--- src/rtl/lsu_pkg.sv ---
// Shared definitions for the load/store unit: size codes, FSM states, data width.
package lsu_pkg;

   localparam int DATA_W = 32;

   localparam logic [1:0] SZ_BYTE = 2'b00;
   localparam logic [1:0] SZ_HALF = 2'b01;
   localparam logic [1:0] SZ_WORD = 2'b10;

   typedef enum logic [2:0] {
      IDLE,
      RD,
      CAP,
      WR,
      RESP
   } state_e;

   // Size code 11 behaves as a word, so bit 1 alone identifies word accesses.
   function automatic logic is_word(input logic [1:0] size);
      return size[1];
   endfunction

endpackage

--- src/rtl/lsu_byte_lane.sv ---
// Combinational lane logic: load extract/extend and sub-word store merge.
module lsu_byte_lane
   import lsu_pkg::*;
(
   input  logic [DATA_W-1:0] word,
   input  logic [DATA_W-1:0] wdata,
   input  logic [1:0]        offset,
   input  logic [1:0]        size,
   input  logic              sgn,
   output logic [DATA_W-1:0] load_data,
   output logic [DATA_W-1:0] merge_data
);

   logic [4:0]        sh;
   logic [DATA_W-1:0] shifted;
   logic [DATA_W-1:0] mask;

   assign sh = {offset, 3'b000};

   // Shift the addressed lane down for loads, and build a lane mask for merging stores.
   always_comb begin
      shifted   = word >> sh;
      mask      = '1;
      load_data = word;
      case (size)
         SZ_BYTE: begin
            load_data = {{24{sgn & shifted[7]}}, shifted[7:0]};
            mask      = 32'h0000_00FF;
         end
         SZ_HALF: begin
            load_data = {{16{sgn & shifted[15]}}, shifted[15:0]};
            mask      = 32'h0000_FFFF;
         end
         default: begin
            load_data = word;
            mask      = '1;
         end
      endcase
      mask       = mask << sh;
      merge_data = (word & ~mask) | ((wdata << sh) & mask);
   end

endmodule

--- src/rtl/lsu_mem_ctrl.sv ---
// Load/store initiator for a word-addressed synchronous data memory.
// Optional macro LSU_MISALIGN_TRAP_EN: misaligned requests return resp_err
// without touching memory; otherwise low address bits are forced to alignment.
module lsu_mem_ctrl #(
   parameter int ADDR_W = 32,
   parameter int DATA_W = 32
) (
   input  logic              clk,
   input  logic              rst,
   input  logic              req_valid,
   output logic              req_ready,
   input  logic              req_we,
   input  logic [1:0]        req_size,
   input  logic              req_signed,
   input  logic [ADDR_W-1:0] req_addr,
   input  logic [DATA_W-1:0] req_wdata,
   output logic              resp_valid,
   input  logic              resp_ready,
   output logic [DATA_W-1:0] resp_rdata,
   output logic              resp_err,
   output logic [ADDR_W-1:0] address,
   output logic              mem_read,
   output logic              mem_write,
   output logic [DATA_W-1:0] write_data,
   input  logic [DATA_W-1:0] read_data
);

   import lsu_pkg::*;

   state_e            state;
   logic              op_we;
   logic [1:0]        op_size;
   logic              op_sgn;
   logic [1:0]        op_off;
   logic [DATA_W-1:0] op_wdata;
   logic [1:0]        off_al;
   logic              mis;
   logic [DATA_W-1:0] lane_load;
   logic [DATA_W-1:0] lane_merge;

`ifdef LSU_MISALIGN_TRAP_EN
   assign off_al = req_addr[1:0];
   assign mis    = ((req_size == SZ_HALF) && req_addr[0]) ||
                   (is_word(req_size) && (req_addr[1:0] != 2'b00));
`else
   assign off_al = is_word(req_size)   ? 2'b00 :
                   (req_size == SZ_HALF) ? {req_addr[1], 1'b0} : req_addr[1:0];
   assign mis    = 1'b0;
`endif

   lsu_byte_lane u_lane (
      .word       (read_data),
      .wdata      (op_wdata),
      .offset     (op_off),
      .size       (op_size),
      .sgn        (op_sgn),
      .load_data  (lane_load),
      .merge_data (lane_merge)
   );

   // Request sequencer; all handshake and memory outputs are registered here.
   always_ff @(posedge clk) begin
      if (!rst) begin
         state      <= IDLE;
         req_ready  <= 1'b1;
         resp_valid <= 1'b0;
         resp_err   <= 1'b0;
         resp_rdata <= '0;
         address    <= '0;
         write_data <= '0;
         mem_read   <= 1'b0;
         mem_write  <= 1'b0;
         op_we      <= 1'b0;
         op_size    <= SZ_BYTE;
         op_sgn     <= 1'b0;
         op_off     <= 2'b00;
         op_wdata   <= '0;
      end else begin
         mem_read  <= 1'b0;
         mem_write <= 1'b0;
         case (state)
            IDLE: begin
               if (req_valid) begin
                  op_we      <= req_we;
                  op_size    <= req_size;
                  op_sgn     <= req_signed;
                  op_off     <= off_al;
                  op_wdata   <= req_wdata;
                  address    <= req_addr >> 2;
                  resp_rdata <= '0;
                  resp_err   <= mis;
                  req_ready  <= 1'b0;
                  if (mis) begin
                     resp_valid <= 1'b1;
                     state      <= RESP;
                  end else if (req_we && is_word(req_size)) begin
                     write_data <= req_wdata;
                     mem_write  <= 1'b1;
                     state      <= WR;
                  end else begin
                     mem_read <= 1'b1;
                     state    <= RD;
                  end
               end
            end
            RD: state <= CAP;
            CAP: begin
               if (op_we) begin
                  write_data <= lane_merge;
                  mem_write  <= 1'b1;
                  state      <= WR;
               end else begin
                  resp_rdata <= lane_load;
                  resp_valid <= 1'b1;
                  state      <= RESP;
               end
            end
            WR: begin
               resp_valid <= 1'b1;
               state      <= RESP;
            end
            RESP: begin
               if (resp_ready) begin
                  resp_valid <= 1'b0;
                  req_ready  <= 1'b1;
                  state      <= IDLE;
               end
            end
            default: begin
               req_ready <= 1'b1;
               state     <= IDLE;
            end
         endcase
      end
   end

endmodule

--- config.mk ---
export PLATFORM = asap7
export DESIGN_NAME = lsu_mem_ctrl
export DESIGN_NICKNAME = d
export VERILOG_FILES = /design/src/rtl/lsu_pkg.sv /design/src/rtl/lsu_byte_lane.sv /design/src/rtl/lsu_mem_ctrl.sv
export SDC_FILE = /design/constraint.sdc
export NUM_CORES = 1
export LEC_CHECK = 0
export BUFFER_PORTS_ARGS = -buffer_cell BUFx4_ASAP7_75t_R
export CAP_MARGIN = 20
export CORE_UTILIZATION = 40
export CORNER = TC
export CTS_BUF_LIST = BUFx8_ASAP7_75t_R
export DETAILED_ROUTE_END_ITERATION = 10
export PLACE_DENSITY = 0.69
export REMOVE_ABC_BUFFERS = 1
export SLEW_MARGIN = 10
export SYNTH_ARGS = -nofsm -noshare
export SYNTH_HDL_FRONTEND = slang
export SYNTH_SLANG_ARGS = --single-unit
--- constraint.sdc ---
# times in ps, capacitances in fF
create_clock -name clk -period 350 [get_ports clk]
set_clock_uncertainty 5 [all_clocks]
set_input_delay 87.5 -clock clk [delete_from_list [all_inputs] [get_ports clk]]
set_output_delay 87.5 -clock clk [all_outputs]
set_load 10 [all_outputs]
### Yosys cells after proc, flatten, opt, wreduce, memory -nomap -nowiden

Cells that the tools add are included.

* input port bits: 104
* bits in registers: 139
* logic and storage cells: 74

* mux-type cells: 27
* shifts and indexed selects: 3
* reduce and logical (&&, ||, !) cells: 13
* bitwise logic cells: 7
* equality and inequality tests: 11

Operator list (number)
* $pmux W32 S2: 4
* $mux W32: 5
* $and A32 B32 Y32: 2
* $shl A32 B5 Y32: 2
* $not A32 Y32: 1
* $or A32 B32 Y32: 1
* $shr A32 B5 Y16: 1
* $pmux W3 S5: 1
* $reduce_and A3 Y1: 4
* $ne A2 B2 Y1 const B: 5
* $mux W1: 9
* $mux W3: 3
* $eq A3 B2 Y1 const B: 2
* $pmux W1 S3: 2
* $eq A2 B1 Y1 const B: 2
* $mux W2: 2
* $reduce_and A2 Y1: 2
* $reduce_and A4 Y1: 1
* $eq A3 B1 Y1 const B: 1
* $eq A3 B3 Y1 const B: 1
* $logic_not A3 Y1: 1
* $reduce_bool A3 Y1: 1
* $reduce_or A3 Y1: 1
* $and A1 B1 Y1: 2
* other kinds (5): 5

### Longest topological paths before layout

Gate-level depths: netlist (run 1).

* depth in word-level cells: 8
* depth in mapped cells: 8

### Modules after synthesis

A second synthesis (run 1) with hierarchy kept.

* cell total of the unflattened synthesis: 980
* area total of the unflattened synthesis: 116.101 µm²

Modules (own cells, without submodules)
* lsu_mem_ctrl: cells each 704, area each 89.798 µm², times used 1, seq. area each 40.532 µm²
* lsu_byte_lane: cells each 276, area each 26.302 µm², times used 1, seq. area each 0.000 µm²

### Worst setup path after synthesis (run 1)

OpenSTA, ideal clock, no wires.

* path kind: input -> register
* start: in req_size[1]
* end: reg write_data[4]
* cell stages on the path: 7
* required time: 327.0 ps
* setup slack: 69.6 ps
* arrival time: 257.4 ps
* path buffers: 2
* path through: NAND2x1 > OR3x1 > BUFx6f > NAND2x1 > BUFx2 > OA211x2 > OA21x2

* cells in the longest elaborated chain, start to end: 3

RTL lines
* from (decl): RTL line lsu_mem_ctrl.sv:13 `input logic [1:0] req_size,`
* $logic_and A1 B1 Y1: RTL line lsu_mem_ctrl.sv:96 `end else if (req_we && is_word(req_size)) begin`
* $ne A2 B2 Y1 (no line)
* $reduce_and A4 Y1 (no line)
* to (signal assigned): RTL line lsu_mem_ctrl.sv:97 `write_data <= req_wdata;`
* to (signal assigned): RTL line lsu_mem_ctrl.sv:109 `write_data <= lane_merge;`
* to (decl): RTL line lsu_mem_ctrl.sv:24 `output logic [DATA_W-1:0] write_data,`

Every way passes these cells.
A chain may end at the register's enable or synchronous reset.

### Final worst setup path (run 1)

* start: reg state[0]
* end: reg write_data[10]

* cells in the longest elaborated chain, start to end: 3

RTL lines
* from (decl): RTL line lsu_mem_ctrl.sv:30 `state_e state;`
* from (signal assigned): RTL line lsu_mem_ctrl.sv:64 `state <= IDLE;`
* from (signal assigned): RTL line lsu_mem_ctrl.sv:95 `state <= RESP;`
* from (signal assigned): RTL line lsu_mem_ctrl.sv:99 `state <= WR;`
* $eq A3 B2 Y1 / $logic_not A3 Y1 (equally long branches): RTL line lsu_mem_ctrl.sv:81 `case (state)`
* $ne A2 B2 Y1 (no line) / $reduce_bool A2 Y1 (equally long branches)
* $reduce_and A4 Y1 (no line)

Several ways; a longest one is shown, not always the timed one.

==> impl_metrics.toml, run 1 <==
[power]
power.leakage_uw = 0.138
ir_drop_mv = 3.49
power_density_nw_per_um2 = 10000

[die]
die_area_sq_um = 345
num_io_pins = 205
rows = 61
core_sq_um = 272
die_h_microns = 18.6
die-width_microns = 18.6
initial_core_util = 0.404

[worst_setup_path]
cp-end-kind = "flop"
cp_max_fo = 33
arrival_ps = 372
crit_path_max_incr_delay_ps = 74
cp.required_ps = 402
worstSetupStartpointType = "flop"
critical-path-slowest-cell = "DFFHQNx1"
criticalPathCategory = "flop to flop"
crit_chain = "NAND2x2, OR3x1, NAND2x1, BUFx6f, OA211x2, AO32x1"

[clock_network]
clock_path_buffers = 2
ctsRootBufferMaster = "BUFx8"
insertion_delay_ps = 64
cts_tree = "built"
cts-htree-levels = 4
path_clk_slew_ps = 17
cts_setup_buffers = 0
cts.sinks = 139
hold_buffers = 0
numCtsBuffers = 17
ctsResizeCount = 0

[synthesis]
yosysSeqAreaShare = 0.369
synth_most_common_cell = "DFFHQNx1"
synth_cell_types = 32
synthTopCellsByCount = "DFFHQNx1, INVx1, OA211x2"
netlist_top_cells_area = "DFFHQNx1, OA211x2, OA21x2, INVx1, OR2x2"
syn_area_per_cell_sq_um = 0.121
netlist.area_leader.share = 0.369
ys_warn_count = 1
synthFlopType = "DFFHQNx1"
yosysTopAreaCell = "DFFHQNx1"
synthArstFlopShare = 0
syn-cell-area_sq_um = 110
synthCells = 907
yosys_register_bits = 139

[sta]
hold_viol_final = 0
slew_violations = 0
tightest_slew_ps = 156
relSlewSlack = 0.514
setup_viol = 0
rsz0062_at_grt = "no"
fmax_ghz = 3.13
fin_ws_ps = 30.2
tns_ps = 0
whs_ps = 53.1
period_needed_ps = 320
period_share = 0.914

[placed_design]
place.gp.congestion = 0.560
dp.final_hpwl_microns = 2130
port_buffers = 201
post-place-ws_ps = 34.9
placedCellCount = 1181
postPlaceCellArea_sq_um = 130

[route]
viasPerCell = 7.52
post_drt_wl_per_cell_microns = 2.48
firstDrtPassIters = 4
ant_nets = 0
vias = 9116
drt_iter0_drc = 222
routed_wl_microns = 3000
drc = 0

[global_routing]
grt_start_max_net_pins = 46
grtUsageTotal = 0.104
grt_pass1_wl_microns = 4490
grt_overflow = 0
grt_pass1_vias = 8186

[layout]
fin_area_sq_um = 135
syn_to_final_growth_pct = 22.4
fill_cells = 1428
num_antenna_cells = 0
drive_gt1_frac = 0.549
fin_nets = 1182
multiInputGateArea_sq_um = 56.7
register_area_sq_um = 40.5
instances_no_fill = 1212

[run]
max-cap-violations = 0

[status]
outcome = "finished clean"

[hold_path]
min_path_type = "primary input to flop"
-- power by group --
part | internal [uW] | switching, uW
logic | 185 | 233
clock network | 197 | 190
registers | 528 | 19.9
-- per-layer routing --
metal | vias to the layer above | routed length (microns) | track usage
M4 | 111 | 425 | 0.0536
M2 | 4863 | 1120 | 0.235
M1 | 3462 | - | -
M3 | 680 | 1360 | 0.197
M6 | 0 | 0 | 0
M7 | - | 0 | 0
M5 | 0 | 96 | 0.0273
-- final cells by class --
cell class	count	area share
clock inverter	12	0.00671
clock buffer	19	0.0247
tie	3	0.000975
tap	122	0.0264
multi-input combinational	553	0.421
sequential	139	0.301
timing repair buffer	229	0.175
inverter	135	0.0441
-- worst max-delay path, delay by kind of cell, from the launching register on --
kind | cells | cell delay [ps]
AO/OA/AOI/OAI | 2 | 81
AND/OR/NAND/NOR | 3 | 106
buffers and inverters | 1 | 32
flip-flops | 1 | 74
-- sequential cells by signal, summed over array words and instances (netlist names) --
| signal | cells |
|---|---|
| op_wdata | 32 |
| resp_rdata | 32 |
| write_data | 32 |
| address | 30 |
| state | 3 |
| op_off | 2 |
| op_size | 2 |
| mem_read | 1 |
| mem_write | 1 |
| op_sgn | 1 |
| op_we | 1 |
| req_ready | 1 |
| resp_valid | 1 |
-- cells in the final DEF (no fill, tap or decap), types with 6 or more instances in the layout --
master / synthesis / final
AND2x2: 54 / 54
AND3x1: 23 / 23
AO21x1: 48 / 48
AO221x1: 9 / 9
AO222x2: 7 / 7
AO22x1: 9 / 9
AO22x2: 8 / 8
AO32x1: 29 / 29
BUFx3: 9 / 19
BUFx4: 0 / 201
BUFx6f: 8 / 8
BUFx8: 0 / 19
DFFHQNx1: 139 / 138
INVx1: 133 / 134
INVx2: 2 / 6
NAND2x1: 40 / 40
NOR2x1: 28 / 28
OA211x2: 113 / 113
OA21x2: 84 / 84
OA22x2: 7 / 7
OR2x2: 58 / 58
OR3x1: 25 / 25
-- metrics by stage --
step	utilization	total power (uW)
floorplan	-	856
global placement	0.479	979
detailed placement	0.479	980
CTS	0.495	1360
global route	0.495	1390
finish	0.495	1350
-- path summary, 6_finish.rpt --
check / from / endpoint / slack, ps / cells past startpoint
max: state[0] / write_data[10] / 30 / 6
min reg2reg: write_data[13] / write_data[13] / 62 / 2
min: req_we / mem_read / 53 / 3
max reg2reg: state[0] / write_data[10] / 30 / 6
-- cells by family after synthesis --
logic type,after synthesis,synth area share
other cells,1,0.000398
simple gates,234,0.189
flops,139,0.369
compound gates,319,0.327
buf+inv,214,0.115
(Power assumes the default switching activity.)
==> run 2: changes to the inputs <==
==> constraint.sdc (replaced) <==
# times in ps, capacitances in fF
create_clock -name clk -period 350 [get_ports clk]
set_clock_uncertainty 5 [all_clocks]
set_input_delay 17.5 -clock clk [delete_from_list [all_inputs] [get_ports clk]]
set_output_delay 17.5 -clock clk [all_outputs]
set_load 10 [all_outputs]
==> run 2 against run 1 <==
Utilization up 0.55 points. Via count barely moved. Combinational power up 1%. Hold slack worse by 51 ps. Critical path type unchanged. Critical endpoint is now write_data[9]. Largest power group unchanged.
==> impl_metrics.toml, run 2 (synthesis gave the netlist of run 1 again) <==
[power]
p_clk_frac = 0.291
seqPwrFrac = 0.401
pwr-share-comb = 0.308
swShare = 0.317
p_int_uw = 935
netSwitchingPower_uw = 434
ir_drop_mv = 3.36
power_density_nw_per_um2 = 10100
power.leakage_uw = 0.140

[sta]
fmax_ghz = 3.16
hold_viol_final = 0
slew_violations = 0
rsz0062_at_grt = "no"
period_share = 0.904
tns_ps = 0
setup_viol = 0
relSlewSlack = 0.523
tightest_slew_ps = 153
period_needed_ps = 316

[global_routing]
grtUsageTotal = 0.105
grt_start_max_net_pins = 66
grt_pass1_vias = 8443
grt_overflow = 0
grt_pass1_wl_microns = 4520

[worst_setup_path]
cp-end-kind = "flop"
criticalPathCategory = "flop to flop"
arrival_ps = 367
worstSetupStartpointType = "flop"
cp_max_fo = 16
cp.required_ps = 401

[layout]
reg.largest.list = "op_wdata: 32 flops, resp_rdata: 32 flops, write_data: 32 flops"
multiInputGateArea_sq_um = 56.7
instances_no_fill = 1232
syn_to_final_growth_pct = 23.8
num_antenna_cells = 0
layout.cells.most_common = "BUFx4"
fin_nets = 1203
final_cell_mix = "BUFx4, DFFHQNx1, INVx1"
register_area_sq_um = 40.5
fin_area_sq_um = 136
drive_gt1_frac = 0.557
fill_cells = 1476

[clock_network]
insertion_delay_ps = 63
cts-htree-levels = 4
cts.sinks = 139
cts_tree = "built"
ctsRootBufferMaster = "BUFx8"
numCtsBuffers = 17
clock_path_buffers = 2
cts_setup_buffers = 0
path_clk_slew_ps = 16

[placed_design]
dp.final_hpwl_microns = 2160
port_buffers = 201
place.gp.congestion = 0.568
placedCellCount = 1181
postPlaceCellArea_sq_um = 130

[route]
drc = 0
drt_iter0_drc = 340
m2Wirelength_microns = 1120
viasPerCell = 7.40
firstDrtPassIters = 5
post_drt_wl_per_cell_microns = 2.45
routed_wl_microns = 3020
vias = 9120
ant_nets = 0
wl_m4_microns = 422
wl_m3_microns = 1360

[die]
die-width_microns = 18.6
num_io_pins = 205
die_area_sq_um = 345
rows = 61
die_h_microns = 18.6
initial_core_util = 0.404
core_sq_um = 272

[run]
max-cap-violations = 0

[status]
outcome = "finished clean"

[hold_path]
min_path_type = "primary input to flop"
run 2: cell count changes in the layout (fill, tap and decap cells not counted), sizes merged:
| cell | delta |
|---|---|
| BUF | +24 |
| INV | -4 |
run 2: metal layers:
layer  vias to the layer above  GRT usage
M7                           -          0
M2                        4802      0.237
M1                        3503          -
M3                         691      0.200
M5                           2     0.0311
M4                         122     0.0471
M6                           0          0
run 2: path summary, 6_finish.rpt:
check	startpoint	to	slack, ps	depth (start not counted)
worst max-delay path	op_off[1]	write_data[9]	34	5
worst min-delay path	read_data[12]	resp_rdata[12]	2	3
worst max register to register	op_off[1]	write_data[9]	34	5
worst min register to register	write_data[8]	write_data[8]	62	2
run 2: critical path, cell delays in order, from the launching register on:
cell,delay (ps)
DFFHQNx1,82
INVx2,36
AO21x1,80
AND2x2,44
OR3x1,28
AO32x1,30
run 2: through the flow:
stage | power (uW) | setup slack (ps) | hold WS, ps | util
after floorplan | 856 | -180 | 8.58 | -
after global placement | 979 | 48.5 | 55.2 | 0.479
after detailed placement | 980 | 43.2 | 55.1 | 0.479
after CTS | 1370 | 38.1 | 0.458 | 0.500
after global routing | 1400 | 28.6 | 0.461 | 0.500
final | 1370 | 33.6 | 2.20 | 0.500
run 2: power by group through the flow:
stage / registers (uW) / clock network, uW / logic, uW
finish: 548 / 398 / 422
global route: 550 / 415 / 437
CTS: 549 / 399 / 421
detailed placement: 564 / 0 / 417
global placement: 564 / 0 / 415
floorplan: 566 / 0 / 290
run 2: cell type report:
| class | instances | area share |
|---|---|---|
| multi-input combinational | 553 | 0.416 |
| sequential | 139 | 0.298 |
| timing repair buffer | 250 | 0.183 |
| inverter | 135 | 0.0436 |
| clock buffer | 22 | 0.0283 |
| tap | 122 | 0.0261 |
| clock inverter | 8 | 0.00386 |
| tie | 3 | 0.000964 |
run 2: timing repair:
action	CTS	global route
endpoints found under the hold margin	19	1
hold buffers	20	1
resized for setup	0	0
==> run 3: changes to the inputs <==
--- a/config.mk
+++ b/config.mk
@@ -11,6 +11,7 @@
 export CORNER = TC
 export CTS_BUF_LIST = BUFx8_ASAP7_75t_R
 export DETAILED_ROUTE_END_ITERATION = 10
+export MAX_ROUTING_LAYER = M5
 export PLACE_DENSITY = 0.69
 export REMOVE_ABC_BUFFERS = 1
 export SLEW_MARGIN = 10
==> run 3 against run 2 <==
Die area did not move. Sequential share of layout area rose by 0.21 points. Sequential power about the same. Largest cell class unchanged. Design area shrank 0.69%. Flip-flop and latch count did not move. Power shrank 3.4%. Cell count down 0.41%. Largest power group unchanged. Hold slack gained 0.31 ps. Routed wire length shrank 0.56%.
==> impl_metrics.toml, run 3 (synthesis gave the netlist of run 1 again) <==
[status]
outcome = "finished clean"

[clock_network]
ctsResizeCount = 0
ctsRootBufferMaster = "BUFx8"
numCtsBuffers = 17
path_clk_slew_ps = 17
cts_tree = "built"
cts-htree-levels = 4
cts.sinks = 139
clock_path_buffers = 2
insertion_delay_ps = 63

[layout]
fin_nets = 1198
utilization = 0.497
syn_to_final_growth_pct = 23.0
instances_no_fill = 1227
reg.largest.list = "op_wdata: 32 flops, resp_rdata: 32 flops, write_data: 32 flops"
num_antenna_cells = 0
final_cell_mix = "BUFx4, DFFHQNx1, INVx1"
layout.cells.most_common = "BUFx4"
drive_gt1_frac = 0.552

[worst_setup_path]
criticalPathCategory = "flop to flop"
cp-end-kind = "flop"
crit_path_max_incr_delay_ps = 82
crit_family = "compound AO/OA/AOI/OAI gates"
worstSetupStartpointType = "flop"
worst-path-buf-inv = 1
cp.required_ps = 402
arrival_ps = 366
worstSetupStartpoint = "op_off[1]"
r2r_start = "op_off[1]"
critical-path-slowest-cell = "DFFHQNx1"
crit_chain = "INVx2, AO21x1, AND2x2, OR3x1, AO32x1"
cp_max_fo = 16

[sta]
tns_ps = 0
slew_violations = 0
hold_viol_final = 0
relSlewSlack = 0.524
fmax_ghz = 3.18
setup_viol = 0
rsz0062_at_grt = "no"
period_needed_ps = 315
fin_ws_ps = 35.3
period_share = 0.899
tightest_slew_ps = 152

[die]
die_area_sq_um = 345
die_h_microns = 18.6
initial_core_util = 0.404
num_io_pins = 205
core_sq_um = 272
die-width_microns = 18.6
rows = 61

[global_routing]
grtUsageTotal = 0.135
grt_pass1_vias = 8362
grt_start_max_net_pins = 66
grt_overflow = 0
grt_pass1_wl_microns = 4490

[power]
ir_drop_mv = 3.49
p_total_uw = 1320
power.leakage_uw = 0.139
power_density_nw_per_um2 = 9780

[placed_design]
placedCellCount = 1180
dp.final_hpwl_microns = 2160
place.gp.congestion = 0.624
port_buffers = 201
post-place-ws_ps = 44.6

[hold_path]
min_path_type = "primary input to flop"
hold_start = "read_data[14]"

[route]
drc = 0
vias = 9180
drt_iter0_drc = 191
ant_nets = 0
post_drt_wl_per_cell_microns = 2.44
firstDrtPassIters = 4
viasPerCell = 7.48
routed_wl_microns = 3000

[run]
max-cap-violations = 0
[run 3: worst paths after layout]
check / endpoint / depth (start not counted) / slack [ps]
setup / recovery: write_data[11] / 5 / 35
hold / removal: resp_rdata[14] / 3 / 3
setup reg to reg: write_data[11] / 5 / 35
hold reg to reg: write_data[10] / 2 / 63
[run 3: what timing repair did]
action / in CTS / in global routing
hold buffers: 17 / 0
setup buffers: 0 / 0
endpoints found under the hold margin: 15 / 0
endpoints found under the setup margin: 0 / 0
[run 3: worst reg2reg max path, stage delays in order (launching register included)]
cell and delay, ps:
DFFHQNx1 82, INVx2 36, AO21x1 81, AND2x2 46, OR3x1 29, AO32x1 30
[run 3: area by class of cell]
class | instances | area (sq um)
Tap cell | 122 | 3.56
Multi-Input combinational cell | 553 | 56.7
Inverter | 135 | 5.93
Clock inverter | 13 | 0.787
Sequential cell | 139 | 40.5
Fill cell | 1462 | 137
Tie cell | 3 | 0.131
Timing Repair Buffer | 245 | 24.6
Clock buffer | 17 | 2.97
[run 3: layer usage]
| metal | up-vias | routed length [microns] | global-route usage | part of all wire |
|---|---|---|---|---|
| M1 | 3493 | - | - | - |
| M7 | - | 0 | - | 0 |
| M3 | 689 | 1370 | 0.201 | 0.46 |
| M5 | 0 | 76 | 0.0225 | 0.025 |
| M4 | 94 | 424 | 0.0463 | 0.14 |
| M6 | 0 | 0 | - | 0 |
| M2 | 4904 | 1130 | 0.239 | 0.38 |
[run 3: report_power, final]
part	internal, uW	switching (uW)	total [uW]
Clock	174	179	353
Combinational	188	233	421
Sequential	528	20.1	549
[run 3: stage by stage]
stage / hold slack (ps) / cell area [sq um]
5_1_grt: 0.158 / 135
2_1_floorplan: 8.58 / 103
6_report: 2.50 / 135
3_3_place_gp: 53.9 / 130
3_5_place_dp: 53.2 / 130
4_1_cts: 0.717 / 135
